## src/rtl/serial_add_sub_pkg.sv

```systemverilog
// -----------------------------------------------------------------------------
// serial_add_sub_pkg
// Shared definitions for the bit-serial adder/subtractor: FSM state encoding
// and the add/subtract select encoding.
// -----------------------------------------------------------------------------
package serial_add_sub_pkg;

    typedef enum logic [1:0] {
        ST_IDLE  = 2'd0,
        ST_SHIFT = 2'd1,
        ST_DONE  = 2'd2
    } state_t;

    localparam logic OP_ADD = 1'b0;
    localparam logic OP_SUB = 1'b1;

endpackage : serial_add_sub_pkg

```

## src/rtl/serial_add_sub_full_adder_bit.sv

```systemverilog
// -----------------------------------------------------------------------------
// full_adder_bit
// Combinational 1-bit full adder whose B input can be inverted, so the same
// cell serves both addition and subtraction (A + ~B + carry).
//
// Ports:
//   a    in   operand A bit
//   b    in   operand B bit (before optional inversion)
//   inv  in   1 = use ~b
//   cin  in   carry in
//   s    out  sum bit
//   cout out  carry out
// -----------------------------------------------------------------------------
module full_adder_bit (
    input  logic a,
    input  logic b,
    input  logic inv,
    input  logic cin,
    output logic s,
    output logic cout
);

    logic b_eff;
    logic p;

    assign b_eff = b ^ inv;
    assign p     = a ^ b_eff;
    assign s     = p ^ cin;
    assign cout  = (a & b_eff) | (p & cin);

endmodule : full_adder_bit

```

## src/rtl/serial_add_sub.sv

```systemverilog
// -----------------------------------------------------------------------------
// serial_add_sub
// Bit-serial adder/subtractor. Operands are captured on an accepted start,
// processed one bit per clock LSB first through a single full-adder cell,
// and the result is published together with a one-cycle done pulse.
//
// Ports:
//   clk       in   rising-edge clock
//   reset     in   synchronous active-high reset
//   start     in   request, sampled only while idle
//   A, B      in   WIDTH-bit operands, captured on accepted start
//   Cin       in   carry-in (add) / borrow-in (subtract), captured on start
//   select    in   0 = add, 1 = subtract, captured on start
//   busy      out  high while bits are being processed
//   done      out  one-cycle pulse, results valid in that cycle
//   Sum       out  WIDTH-bit result, held until the next completion
//   Cout      out  carry-out (add) / not-borrow (subtract)
//   Overflow  out  signed overflow of the WIDTH-bit result
// -----------------------------------------------------------------------------
module serial_add_sub
    import serial_add_sub_pkg::*;
#(
    parameter int WIDTH = 2
) (
    input  logic             clk,
    input  logic             reset,
    input  logic             start,
    input  logic [WIDTH-1:0] A,
    input  logic [WIDTH-1:0] B,
    input  logic             Cin,
    input  logic             select,
    output logic             busy,
    output logic             done,
    output logic [WIDTH-1:0] Sum,
    output logic             Cout,
    output logic             Overflow
);

    localparam int CNT_W = $clog2(WIDTH + 1);

    state_t             state_q,   state_d;
    logic [WIDTH-1:0]   a_q,       a_d;
    logic [WIDTH-1:0]   b_q,       b_d;
    logic               sel_q,     sel_d;
    logic               carry_q,   carry_d;
    logic [CNT_W-1:0]   cnt_q,     cnt_d;
    logic [WIDTH-1:0]   acc_q,     acc_d;      // result being assembled
    logic               ovf_acc_q, ovf_acc_d;  // overflow captured at the MSB
    logic               done_q,    done_d;
    logic [WIDTH-1:0]   sum_q,     sum_d;
    logic               cout_q,    cout_d;
    logic               ovf_q,     ovf_d;

    logic fa_s;
    logic fa_cout;
    logic last_bit;

    // Operand registers shift right, so the bit under work is always bit 0.
    full_adder_bit u_fa (
        .a    (a_q[0]),
        .b    (b_q[0]),
        .inv  (sel_q),
        .cin  (carry_q),
        .s    (fa_s),
        .cout (fa_cout)
    );

    assign last_bit = (cnt_q == CNT_W'(WIDTH - 1));

    // NOTE: every signal driven here gets a default first so that no path
    // leaves it unassigned, which would otherwise infer a latch.
    always_comb begin
        state_d   = state_q;
        a_d       = a_q;
        b_d       = b_q;
        sel_d     = sel_q;
        carry_d   = carry_q;
        cnt_d     = cnt_q;
        acc_d     = acc_q;
        ovf_acc_d = ovf_acc_q;
        done_d    = 1'b0;
        sum_d     = sum_q;
        cout_d    = cout_q;
        ovf_d     = ovf_q;

        unique case (state_q)
            ST_IDLE: begin
                if (start) begin
                    a_d     = A;
                    b_d     = B;
                    sel_d   = select;
                    // Subtraction is A + ~B + ~Cin, so the borrow-in is inverted.
                    carry_d = Cin ^ (select == OP_SUB);
                    cnt_d   = '0;
                    state_d = ST_SHIFT;
                end
            end

            ST_SHIFT: begin
                // New sum bit enters at the MSB; after WIDTH shifts bit 0 is in place.
                acc_d   = (acc_q >> 1) | (WIDTH'(fa_s) << (WIDTH - 1));
                carry_d = fa_cout;
                a_d     = a_q >> 1;
                b_d     = b_q >> 1;
                cnt_d   = cnt_q + CNT_W'(1);
                if (last_bit) begin
                    // carry_q is the carry into the MSB here.
                    ovf_acc_d = carry_q ^ fa_cout;
                    state_d   = ST_DONE;
                end
            end

            ST_DONE: begin
                sum_d   = acc_q;
                cout_d  = carry_q;
                ovf_d   = ovf_acc_q;
                done_d  = 1'b1;
                state_d = ST_IDLE;
            end

            default: state_d = ST_IDLE;
        endcase
    end

    // NOTE: state registers use non-blocking assignments so every flop samples
    // the pre-edge value of the others, regardless of statement order.
    always_ff @(posedge clk) begin
        if (reset) begin
            state_q   <= ST_IDLE;
            a_q       <= '0;
            b_q       <= '0;
            sel_q     <= 1'b0;
            carry_q   <= 1'b0;
            cnt_q     <= '0;
            acc_q     <= '0;
            ovf_acc_q <= 1'b0;
            done_q    <= 1'b0;
            sum_q     <= '0;
            cout_q    <= 1'b0;
            ovf_q     <= 1'b0;
        end else begin
            state_q   <= state_d;
            a_q       <= a_d;
            b_q       <= b_d;
            sel_q     <= sel_d;
            carry_q   <= carry_d;
            cnt_q     <= cnt_d;
            acc_q     <= acc_d;
            ovf_acc_q <= ovf_acc_d;
            done_q    <= done_d;
            sum_q     <= sum_d;
            cout_q    <= cout_d;
            ovf_q     <= ovf_d;
        end
    end

    assign busy     = (state_q == ST_SHIFT);
    assign done     = done_q;
    assign Sum      = sum_q;
    assign Cout     = cout_q;
    assign Overflow = ovf_q;

endmodule : serial_add_sub

```

## config.mk

```make
export PLATFORM = asap7
export DESIGN_NAME = serial_add_sub
export DESIGN_NICKNAME = d
export VERILOG_FILES = /design/src/rtl/serial_add_sub_pkg.sv /design/src/rtl/serial_add_sub_full_adder_bit.sv /design/src/rtl/serial_add_sub.sv
export SDC_FILE = /design/constraint.sdc
export NUM_CORES = 1
export LEC_CHECK = 0
export ABC_AREA = 1
export BUFFER_PORTS_ARGS = -buffer_cell BUFx4_ASAP7_75t_R
export CAP_MARGIN = 15
export CORE_MARGIN = 2
export CORE_UTILIZATION = 50
export CORNER = TC
export CTS_BUF_LIST = BUFx4_ASAP7_75t_R
export DETAILED_ROUTE_END_ITERATION = 8
export PLACE_DENSITY = 0.72
export RECOVER_POWER = 25
export SLEW_MARGIN = 0
export SYNTH_ARGS = -nofsm -noshare
export SYNTH_HDL_FRONTEND = slang
export SYNTH_HIERARCHICAL = 1
export SYNTH_MINIMUM_KEEP_SIZE = 0
export SYNTH_SLANG_ARGS = --single-unit
export TNS_END_PERCENT = 5
```

## constraint.sdc

```tcl
# times in ps, capacitances in fF
create_clock -name clk -period 265 [get_ports clk]
set_input_delay 39.75 -clock clk [delete_from_list [all_inputs] [get_ports clk]]
set_output_delay 39.75 -clock clk [all_outputs]
set_load 10 [all_outputs]
```

; ---- After elaboration in Yosys (flattened, before gate mapping)
; Index checks and enable logic that the tools add are counted.
[word_totals]
word_cells = 45
output_inout_bits = 6
ff_bits = 18
in_bits = 9
[classes]
mux = 12
bitwise_logic = 9
n_reduce_logical = 6
eq_ne = 5
addsub = 1
[ops]
columns = cell, count
row1 = $pmux W2 S2, 4
row2 = $mux W2, 5
row3 = $reduce_and A2 Y1, 4
row4 = $xor A1 B1 Y1, 5
row5 = $eq A2 B1 Y1 const B, 2
row6 = $add A2 B1 Y2 const B, 1
row7 = $and A1 B1 Y1, 2
row8 = $eq A2 B2 Y1 const B, 1
row9 = $logic_not A2 Y1, 1
row10 = $mux W1, 2
row11 = $ne A2 B1 Y1 const B, 1
row12 = $ne A2 B2 Y1 const B, 1
row13 = $or A1 B2 Y2, 1
row14 = $pmux W1 S2, 1
row15 = $reduce_bool A2 Y1, 1
row16 = $or A1 B1 Y1, 1

; ---- Depth between registers and ports, before layout
; Gate-level depths: netlist (run 1).
[depth]
ltp_word = 5
depth_mapped = 7
mapped_depth_nobuf = 7

; ---- Hierarchy
; Netlist (run 1), hierarchy kept.
[modules_own_cells]
columns = mod, instances, seq_area_each_um2, cells_per_inst, area_each_um2
row1 = serial_add_sub, 1, 5.249, 99, 13.501
row2 = full_adder_bit, 1, 0.000, 4, 0.467

; ---- Worst setup path before layout (run 1)
; No wires, ideal clock.
[synth_path]
kind = register -> register
start = register sel_q
end = register ovf_acc_q
required_ps = 244.2
path_slack_ps = 56.2
period_less_slack_ps = 208.8
setup_time_ps = 20.8
n_path_buf = 0
path_stages_with_launch = 8
arrival_time_ps = 188.0
path_cell_list = DFFHQNx1 INVx1 XOR2x1 FAx1 INVx1 XNOR2x2 NAND2x1 AOI21x1
[synth_between]
elab_chain_len = 5
elab_cells_between_ends = 6
classes_between = bitwise (6)
[synth_lines]
columns = element, line
row1 = from (decl), serial_add_sub.sv:44  ; logic sel_q, sel_d;
row2 = from (signal assigned), serial_add_sub.sv:145  ; sel_q <= sel_d;
row3 = $xor A1 B1 Y1 (*), serial_add_sub_full_adder_bit.sv:26  ; assign b_eff = b ^ inv;
row4 = $xor A1 B1 Y1, serial_add_sub_full_adder_bit.sv:27  ; assign p = a ^ b_eff;
row5 = $and A1 B1 Y1, serial_add_sub_full_adder_bit.sv:29  ; assign cout = (a & b_eff) | (p & cin);
row6 = $or A1 B1 Y1 (*), serial_add_sub_full_adder_bit.sv:29
row7 = via fa_cout, serial_add_sub.sv:55  ; logic fa_cout;
row8 = $xor A1 B1 Y1 (*), serial_add_sub.sv:108  ; ovf_acc_d = carry_q ^ fa_cout;
row9 = to (signal assigned), serial_add_sub.sv:149  ; ovf_acc_q <= ovf_acc_d;
row10 = to (decl), serial_add_sub.sv:48  ; logic ovf_acc_q, ovf_acc_d;
; The timed path passes the listed nets; every way through them passes the cells marked *.
; A chain may end at the register's enable or synchronous reset.

; ---- Worst setup path after layout (run 1)
[layout_path]
start = register state_q[0]
end = output port busy
[layout_between]
elab_chain_len = 1
[layout_lines]
columns = element, line
row1 = from (decl), serial_add_sub.sv:41  ; state_t state_q, state_d;
row2 = from (signal assigned), serial_add_sub.sv:142  ; state_q <= state_d;
row3 = $eq A2 B1 Y1, serial_add_sub.sv:157  ; assign busy = (state_q == ST_SHIFT);
row4 = to (decl), serial_add_sub.sv:32  ; output logic busy,
; No other way between the ends.

==> flow_metrics.env, run 1 <==
export IMPL_die_area_sq_um=86.2
export IMPL_cp_start_kind="flop"
export IMPL_worstMarginPinSlew_ps=85.9
export IMPL_final_net_count=132
export IMPL_cts_clk_slew_worst_paths_ps=22
export IMPL_synthSimpleGateAreaFrac_pct=20.4
export IMPL_wl_per_cell_microns=1.28
export IMPL_synth_comb_area_leader="compound AO/OA/AOI/OAI gates"
export IMPL_die_w_microns=9.29
export IMPL_status="complete, no violations"
export IMPL_slew_violations=0
export IMPL_tns_ps=0
export IMPL_hpwl_microns=163
export IMPL_slew_headroom_pct=73.2
export IMPL_regToRegEndpoint="b_q[1]"
export IMPL_drive_gt1_share_pct=31.4
export IMPL_htree_levels=1
export IMPL_synth_fp_nets=113
export IMPL_grt_pass1_wl_microns=351
export IMPL_insertion_delay_ps=52
export IMPL_total_power_mw=0.181
export IMPL_die_h_microns=9.29
export IMPL_crit_slowest_cell="DFFHQNx2"
export IMPL_netlist_area_sq_um=14.0
export IMPL_critPathMaxStageDelay_ps=80
export IMPL_core_area_sq_um=25.2
export IMPL_endpoint_kind="primary output"
export IMPL_num_antenna_cells=0
export IMPL_power_leakage_nw=13.8
export IMPL_wl_m3_microns=104
export IMPL_start_util_pct=55.4
export IMPL_hold_path_class="input port to flop"
export IMPL_setup_viol=0
export IMPL_vdd_drop_max_uv=5400
export IMPL_synth_compound_area_share_pct=22.7
export IMPL_first_iter_violations=9
export IMPL_min_period_over_period_pct=93.0
export IMPL_fin_area_sq_um=16.1
export IMPL_clock_tree_root_cell="BUFx4"
export IMPL_m2_length_microns=73
export IMPL_final_antenna_net_count=0
export IMPL_placementRows=18
export IMPL_ys_ff_latch=18
export IMPL_cp_max_fo=4
export IMPL_overflow=0
export IMPL_hold_depth=2
export IMPL_cts_sinks=18
export IMPL_vias=808
export IMPL_dr_pass1_iters=2
export IMPL_syn_inst=103
export IMPL_max_freq_mhz=4060
export IMPL_critPathArrivalTime_ps=207
export IMPL_rrSetupSlack_ps=51
export IMPL_numCtsBuffers=3
export IMPL_clock_skew_ps=3.08
export IMPL_synthAdderAreaFrac_pct=1.46
export IMPL_cp_cell_sequence="INVx4, NAND2x2, INVx2, BUFx4"
export IMPL_ys_seq_area_share_pct=37.6
export IMPL_drv_cap=0
export IMPL_portBuffers=14
export IMPL_grt_pass1_vias=774
export IMPL_boundaryPins=15
export IMPL_period_needed_ps=246
export IMPL_crit_required_ps=225
export IMPL_hold_end="state_q[0]"
export IMPL_wl_m4_microns=19
export IMPL_synth_warnings=33
export IMPL_critPathKind="flop to primary output"
export IMPL_r2r_start="state_q[1]"
export IMPL_worstHoldStart="reset"
export IMPL_p_per_area_nw_per_um2=11300
export IMPL_worst_r2r_cell_count=5
export IMPL_cts_hold_buf=0
export IMPL_synthXorXnorAreaFrac_pct=3.55
export IMPL_rsz0062_at_grt="no"
export IMPL_cts_tree="done"
export IMPL_crit_path_start="state_q[0]"
export IMPL_syn2layout_area_growth_pct=15.3
export IMPL_drc=0
export IMPL_avgSynthCellArea_sq_um=0.136
export IMPL_fill_cells=144
export IMPL_grt_max_degree=14
export IMPL_dpl_cell_area_sq_um=15.7
export IMPL_ys_types=21
export IMPL_gp_congestion=0.482
export IMPL_grt_total_usage_pct=3.13
export IMPL_cts_path_max_buffers=2
export IMPL_vias_per_cell=5.15
export IMPL_hold_violations=0
export IMPL_drt_total_wl_microns=201
worst max path at each step:
stage                      endpoint  slack [ps]
after floorplan           ovf_acc_q          56
after global placement    ovf_acc_q          53
after detailed placement  ovf_acc_q          50
after CTS                      busy           6
after global routing           busy          13
final                          busy          19
state kept, by name, summed over array words and instances (netlist names), 2 cells and up:
register and cells:
Sum 2, cnt_q 2, state_q 2, a_q 2
b_q 2, acc_q 2
critical path: cells and delay by family (launching register included):
kind	cells	cell delay, ps
AND/OR/NAND/NOR	1	10
flip-flops	1	80
buffers and inverters	3	62
synthesized netlist by cell type:
cell type,instances,area [sq um]
OAI21x1,6,0.700
NAND2x2,3,0.437
NAND2x1,12,1.05
BUFx8,2,0.350
INVx2,3,0.175
INVx1,20,0.875
XOR2x1,1,0.175
OA21x2,5,0.510
NOR3x1,3,0.481
BUFx12f,2,0.525
NOR2x2,1,0.146
NOR2x1,4,0.350
NAND3x2,1,0.292
INVx4,1,0.0875
XNOR2x2,1,0.160
AND2x2,1,0.0875
XOR2x2,1,0.160
FAx1,1,0.204
AOI21x1,16,1.87
AO21x1,1,0.0875
DFFHQNx1,18,5.25
report_power, final:
group          internal, mW  leakage [nW]  switching [mW]
logic                0.0166          9.28          0.0261
clock network        0.0215         0.409          0.0263
registers            0.0870          4.12         0.00386
cells in the final DEF (no fill, tap or decap), drive strengths merged:
cell     n
INV     25
BUF     21
DFFHQN  18
AOI21   16
NAND2   15
OAI21    6
OA21     5
NOR2     5
NOR3     3
XOR2     2
NAND3    1
AND2     1
AO21     1
XNOR2    1
FA       1
through the flow:
stage	instances	worst slack (ps)	utilization, %	hold WS [ps]
2_1_floorplan	103	56.2	-	46.3
4_1_cts	154	5.74	63.7	15.7
5_1_grt	157	13.1	63.9	15.9
6_report	157	18.6	63.9	15.3
3_5_place_dp	150	50.1	62.2	53.4
3_3_place_gp	150	52.9	62.2	52.5
timing repair:
action	CTS	global route
setup buffers	0	3
setup endpoints to repair	1	1
gates resized for setup	2	0
kinds of logic after synthesis:
group,count (synthesis)
compound gates,28
buf+inv,28
simple gates,25
flops,18
xor+xnor,3
fa+ha+maj,1
metal layers:
metal / GRT usage, % / vias to the layer above / part of all wire [%]
M1: - / 345 / -
M2: 6.25 / 421 / 36
M3: 6.23 / 33 / 52
M4: 1.77 / 9 / 9.5
M5: 0.990 / 0 / 2.0
M6: 0 / 0 / 0
M7: 0 / - / 0
final cells by class:
type                       count  area [sq um]  share of cell area [%]
clock buffer                   3         0.306                    1.90
clock inverter                 1        0.0583                   0.362
inverter                      24          1.12                    6.97
multi-input combinational     57          6.52                    40.5
sequential                    18          5.28                    32.8
tap                           36          1.05                    6.52
timing repair buffer          18          1.78                    11.0
No activity file was read; power rests on OpenSTA's default activity.
==> inputs of run 2 (changes only) <==
==> constraint.sdc (replaced) <==
# times in ps, capacitances in fF
create_clock -name clk -period 265 [get_ports clk]
set_input_delay 0 -clock clk [delete_from_list [all_inputs] [get_ports clk]]
set_output_delay 0 -clock clk [all_outputs]
set_load 10 [all_outputs]
==> flow_metrics.env, run 2 (same netlist as run 1, synthesis figures left out) <==
export IMPL_cts_resized=0
export IMPL_cts_sinks=18
export IMPL_boundaryPins=15
export IMPL_setup_viol=0
export IMPL_vdd_drop_max_uv=4820
export IMPL_regToRegEndpoint="sel_q"
export IMPL_drt_total_wl_microns=205
export IMPL_instances_no_fill=172
export IMPL_hold_depth=4
export IMPL_cp_start_kind="flop"
export IMPL_max_freq_mhz=4230
export IMPL_grt_pass1_vias=889
export IMPL_htree_levels=1
export IMPL_gr_usage_m4_pct=1.63
export IMPL_dpl_cell_area_sq_um=15.6
export IMPL_worstHoldStart="reset"
export IMPL_power_frac_clock_pct=25.2
export IMPL_p_sw_share_pct=30.7
export IMPL_first_iter_violations=13
export IMPL_r2r_start="state_q[1]"
export IMPL_grt_max_degree=11
export IMPL_worst_r2r_cell_count=5
export IMPL_start_util_pct=55.4
export IMPL_cts_path_max_buffers=2
export IMPL_use_m3_pct=6.26
export IMPL_rsz0062_at_grt="no"
export IMPL_multi_input_area_sq_um=6.71
export IMPL_status="complete, no violations"
export IMPL_wl_per_cell_microns=1.19
export IMPL_power_leakage_nw=14.1
export IMPL_fin_area_sq_um=17.2
export IMPL_endpoint_kind="primary output"
export IMPL_grt_use_m2_pct=6.52
export IMPL_fill_cells=138
export IMPL_grt_pass1_wl_microns=369
export IMPL_overflow=0
export IMPL_core_area_sq_um=25.2
export IMPL_num_antenna_cells=0
export IMPL_numCtsBuffers=3
export IMPL_final_antenna_net_count=0
export IMPL_die_area_sq_um=86.2
export IMPL_slew_violations=0
export IMPL_hold_end="Cout"
export IMPL_vias=861
export IMPL_min_period_over_period_pct=89.2
export IMPL_critPathKind="flop to primary output"
export IMPL_hold_violations=0
export IMPL_die_w_microns=9.29
export IMPL_p_int_mw=0.129
export IMPL_syn2layout_area_growth_pct=23.0
export IMPL_worstMarginPinSlew_ps=101
export IMPL_hold_path_class="input port to flop"
export IMPL_final_net_count=147
export IMPL_hpwl_microns=154
export IMPL_final_util_pct=68.2
export IMPL_clock_tree_root_cell="BUFx4"
export IMPL_portBuffers=14
export IMPL_grt_busiest_layer="M2"
export IMPL_crit_required_ps=265
export IMPL_layout_commonest_cell="BUFx2"
export IMPL_clock_skew_ps=2.32
export IMPL_ff_latch_area_sq_um=5.25
export IMPL_total_power_mw=0.186
export IMPL_tns_ps=0
export IMPL_cts_clk_slew_worst_paths_ps=21
export IMPL_rrSetupSlack_ps=39
export IMPL_p_per_area_nw_per_um2=10800
export IMPL_dr_pass1_iters=2
export IMPL_cts_tree="done"
export IMPL_cp_max_fo=4
export IMPL_period_needed_ps=236
export IMPL_critPathArrivalTime_ps=236
export IMPL_placedCellCount=149
export IMPL_vias_per_cell=5.01
export IMPL_grt_total_usage_pct=3.25
export IMPL_slew_headroom_pct=68.3
export IMPL_p_comb_share_pct=25.6
export IMPL_mostFrequentLayoutCells="23 x BUFx2, 21 x INVx1, 18 x DFFHQNx1"
export IMPL_placementRows=18
export IMPL_insertion_delay_ps=51
export IMPL_sequentialPowerShare_pct=49.2
export IMPL_drc=0
export IMPL_die_h_microns=9.29
export IMPL_gp_congestion=0.490
export IMPL_p_sw_mw=0.0570
export IMPL_drv_cap=0
export IMPL_drive_gt1_share_pct=39.0
-- run 2: power by group through the flow --
stage	Combinational (mW)	Sequential [mW]	Clock (mW)
after CTS	0.0480	0.0914	0.0476
final	0.0475	0.0914	0.0468
after global routing	0.0498	0.0916	0.0498
after detailed placement	0.0424	0.0947	0
after floorplan	0.0391	0.0941	0
after global placement	0.0422	0.0946	0
-- run 2: worst max-delay path by stage --
stage	slack, ps	from	to	depth (start not counted)
2_1_floorplan	56	sel_q	ovf_acc_q	7
5_1_grt	20	state_q[0]	busy	4
4_1_cts	35	state_q[0]	busy	4
3_3_place_gp	52	sel_q	ovf_acc_q	7
6_report	29	state_q[0]	busy	4
3_5_place_dp	49	sel_q	ovf_acc_q	7
-- run 2: critical path: stages, from the launching register on --
cell and delay [ps]:
DFFHQNx1 91, INVx4 15, NAND2x2 16, INVx1 20, BUFx4 41
-- run 2: stage by stage --
stage / setup slack, ps / hold slack [ps]
CTS: 35.5 / 0.248
finish: 28.5 / 0.317
global placement: 52.3 / 34.1
global route: 20.0 / 1.53
floorplan: 56.2 / 6.53
detailed placement: 49.4 / 34.1
-- run 2: layer usage --
metal | vias to the layer above | wire [microns] | part of all wire, %
M1 | 375 | - | -
M2 | 444 | 80 | 39
M3 | 33 | 98 | 48
M4 | 9 | 17 | 8.3
M5 | 0 | 8 | 3.9
M6 | 0 | 0 | 0
M7 | - | 0 | 0
-- run 2: final cells by class --
type,count,share of cell area (%)
repair buffers,33,15.6
clock inverters,1,0.340
flip-flops and latches,18,30.6
clock buffers,3,1.78
multi-input cells,57,39.0
inverters,24,6.54
well taps,36,6.11
-- run 2: what timing repair did --
action                     CTS  global route
hold buffers                18             0
setup buffers                1             0
hold endpoints to repair    16             0
setup endpoints to repair    1             0
==> inputs of run 3 (changes only) <==
--- a/config.mk
+++ b/config.mk
@@ -6,7 +6,7 @@
 export NUM_CORES = 1
 export LEC_CHECK = 0
 export ABC_AREA = 1
-export BUFFER_PORTS_ARGS = -buffer_cell BUFx4_ASAP7_75t_R
+export BUFFER_PORTS_ARGS = -buffer_cell BUFx2_ASAP7_75t_R
 export CAP_MARGIN = 15
 export CORE_MARGIN = 2
 export CORE_UTILIZATION = 50
@@ -15,6 +15,7 @@
 export DETAILED_ROUTE_END_ITERATION = 8
 export PLACE_DENSITY = 0.72
 export RECOVER_POWER = 25
+export SKIP_CTS_REPAIR_TIMING = 1
 export SLEW_MARGIN = 0
 export SYNTH_ARGS = -nofsm -noshare
 export SYNTH_HDL_FRONTEND = slang
==> flow_metrics.env, run 3 (same netlist as run 1, synthesis figures left out) <==
export IMPL_status="complete, no violations"
export IMPL_period_needed_ps=245
export IMPL_grt_max_degree=14
export IMPL_sequentialPowerShare_pct=48.6
export IMPL_overflow=0
export IMPL_p_int_mw=0.130
export IMPL_tns_ps=0
export IMPL_first_iter_violations=11
export IMPL_die_area_sq_um=86.2
export IMPL_htree_levels=1
export IMPL_power_frac_clock_pct=25.0
export IMPL_hold_path_class="input port to flop"
export IMPL_p_sw_mw=0.0579
export IMPL_portBuffers=14
export IMPL_worstMarginPinSlew_ps=101
export IMPL_slew_violations=0
export IMPL_final_net_count=153
export IMPL_clock_tree_root_cell="BUFx4"
export IMPL_endpoint_kind="primary output"
export IMPL_cp_max_fo=8
export IMPL_drv_cap=0
export IMPL_mostFrequentLayoutCells="33 x BUFx2, 20 x INVx1, 18 x DFFHQNx1"
export IMPL_clock_skew_ps=2.07
export IMPL_critPathKind="flop to primary output"
export IMPL_drc=0
export IMPL_die_h_microns=9.29
export IMPL_critPathArrivalTime_ps=245
export IMPL_boundaryPins=15
export IMPL_vdd_drop_max_uv=4540
export IMPL_rsz0062_at_grt="no"
export IMPL_gp_congestion=0.491
export IMPL_cts_clk_slew_worst_paths_ps=21
export IMPL_placementRows=18
export IMPL_min_period_over_period_pct=92.4
export IMPL_numCtsBuffers=3
export IMPL_num_antenna_cells=0
export IMPL_cts_tree="done"
export IMPL_fill_cells=131
export IMPL_slew_headroom_pct=68.3
export IMPL_wl_per_cell_microns=1.20
export IMPL_cts_path_max_buffers=2
export IMPL_grt_total_usage_pct=3.06
export IMPL_insertion_delay_ps=51
export IMPL_max_freq_mhz=4080
export IMPL_p_comb_share_pct=26.4
export IMPL_die_w_microns=9.29
export IMPL_cts_sinks=18
export IMPL_grt_pass1_vias=777
export IMPL_p_per_area_nw_per_um2=10800
export IMPL_hpwl_microns=164
export IMPL_syn2layout_area_growth_pct=24.4
export IMPL_drt_total_wl_microns=213
export IMPL_hold_ws_ps=0.202
export IMPL_cp_start_kind="flop"
export IMPL_total_power_mw=0.188
export IMPL_drive_gt1_share_pct=41.5
export IMPL_hold_violations=0
export IMPL_final_antenna_net_count=0
export IMPL_dr_pass1_iters=2
export IMPL_setup_viol=0
export IMPL_p_sw_share_pct=30.8
export IMPL_crit_required_ps=265
export IMPL_start_util_pct=55.4
export IMPL_power_leakage_nw=14.3
export IMPL_layout_commonest_cell="BUFx2"
export IMPL_core_area_sq_um=25.2
export IMPL_grt_pass1_wl_microns=334
export IMPL_vias_per_cell=5.06
export IMPL_vias=900
## run 3: final timing paths
check	cells after the start	from	slack, ps	end
setup reg to reg	5	state_q[1]	40	sel_q
hold reg to reg	1	acc_q[1]	53	acc_q[1]
setup / recovery	3	state_q[1]	20	busy
hold / removal	3	reset	0.2	ovf_acc_q
## run 3: power groups by stage
stage               registers [mW]  clock network [mW]  logic (mW)
finish                      0.0912              0.0470      0.0496
global route                0.0915              0.0503      0.0519
CTS                         0.0914              0.0476      0.0410
detailed placement          0.0947                   0      0.0410
global placement            0.0946                   0      0.0406
floorplan                   0.0941                   0      0.0391
## run 3: cell type report
| class | count | area [sq um] | share of cell area [%] |
|---|---|---|---|
| multi-input cells | 57 | 6.65 | 38.3 |
| inverters | 24 | 1.14 | 6.54 |
| well taps | 36 | 1.05 | 6.04 |
| flip-flops and latches | 18 | 5.25 | 30.2 |
| clock buffers | 3 | 0.306 | 1.76 |
| clock inverters | 1 | 0.0583 | 0.336 |
| repair buffers | 39 | 2.93 | 16.9 |
## run 3: worst max-delay path, stage by stage (launching register included)
cell and delay, ps:
DFFHQNx1 91, NAND2x2 43, INVx2 18, BUFx2 39
## run 3: metrics by stage
step,instances,utilization (%),cell area (sq um),setup WS [ps]
3_3_place_gp,149,60.2,15.2,53.3
2_1_floorplan,103,-,14.0,56.2
5_1_grt,178,69.0,17.4,12.2
3_5_place_dp,149,60.2,15.2,49.1
4_1_cts,153,61.6,15.5,-2.96
6_report,178,69.0,17.4,20.1
## run 3: routing by layer
metal | up-vias | wire [microns] | GRT usage [%] | share of wire, %
M7 | - | 0 | 0 | 0
M6 | 0 | 0 | 0 | 0
M5 | 0 | 7 | 1.46 | 3.3
M4 | 12 | 18 | 2.14 | 8.5
M3 | 30 | 102 | 5.49 | 48
M2 | 471 | 84 | 6.03 | 39
M1 | 387 | - | - | -
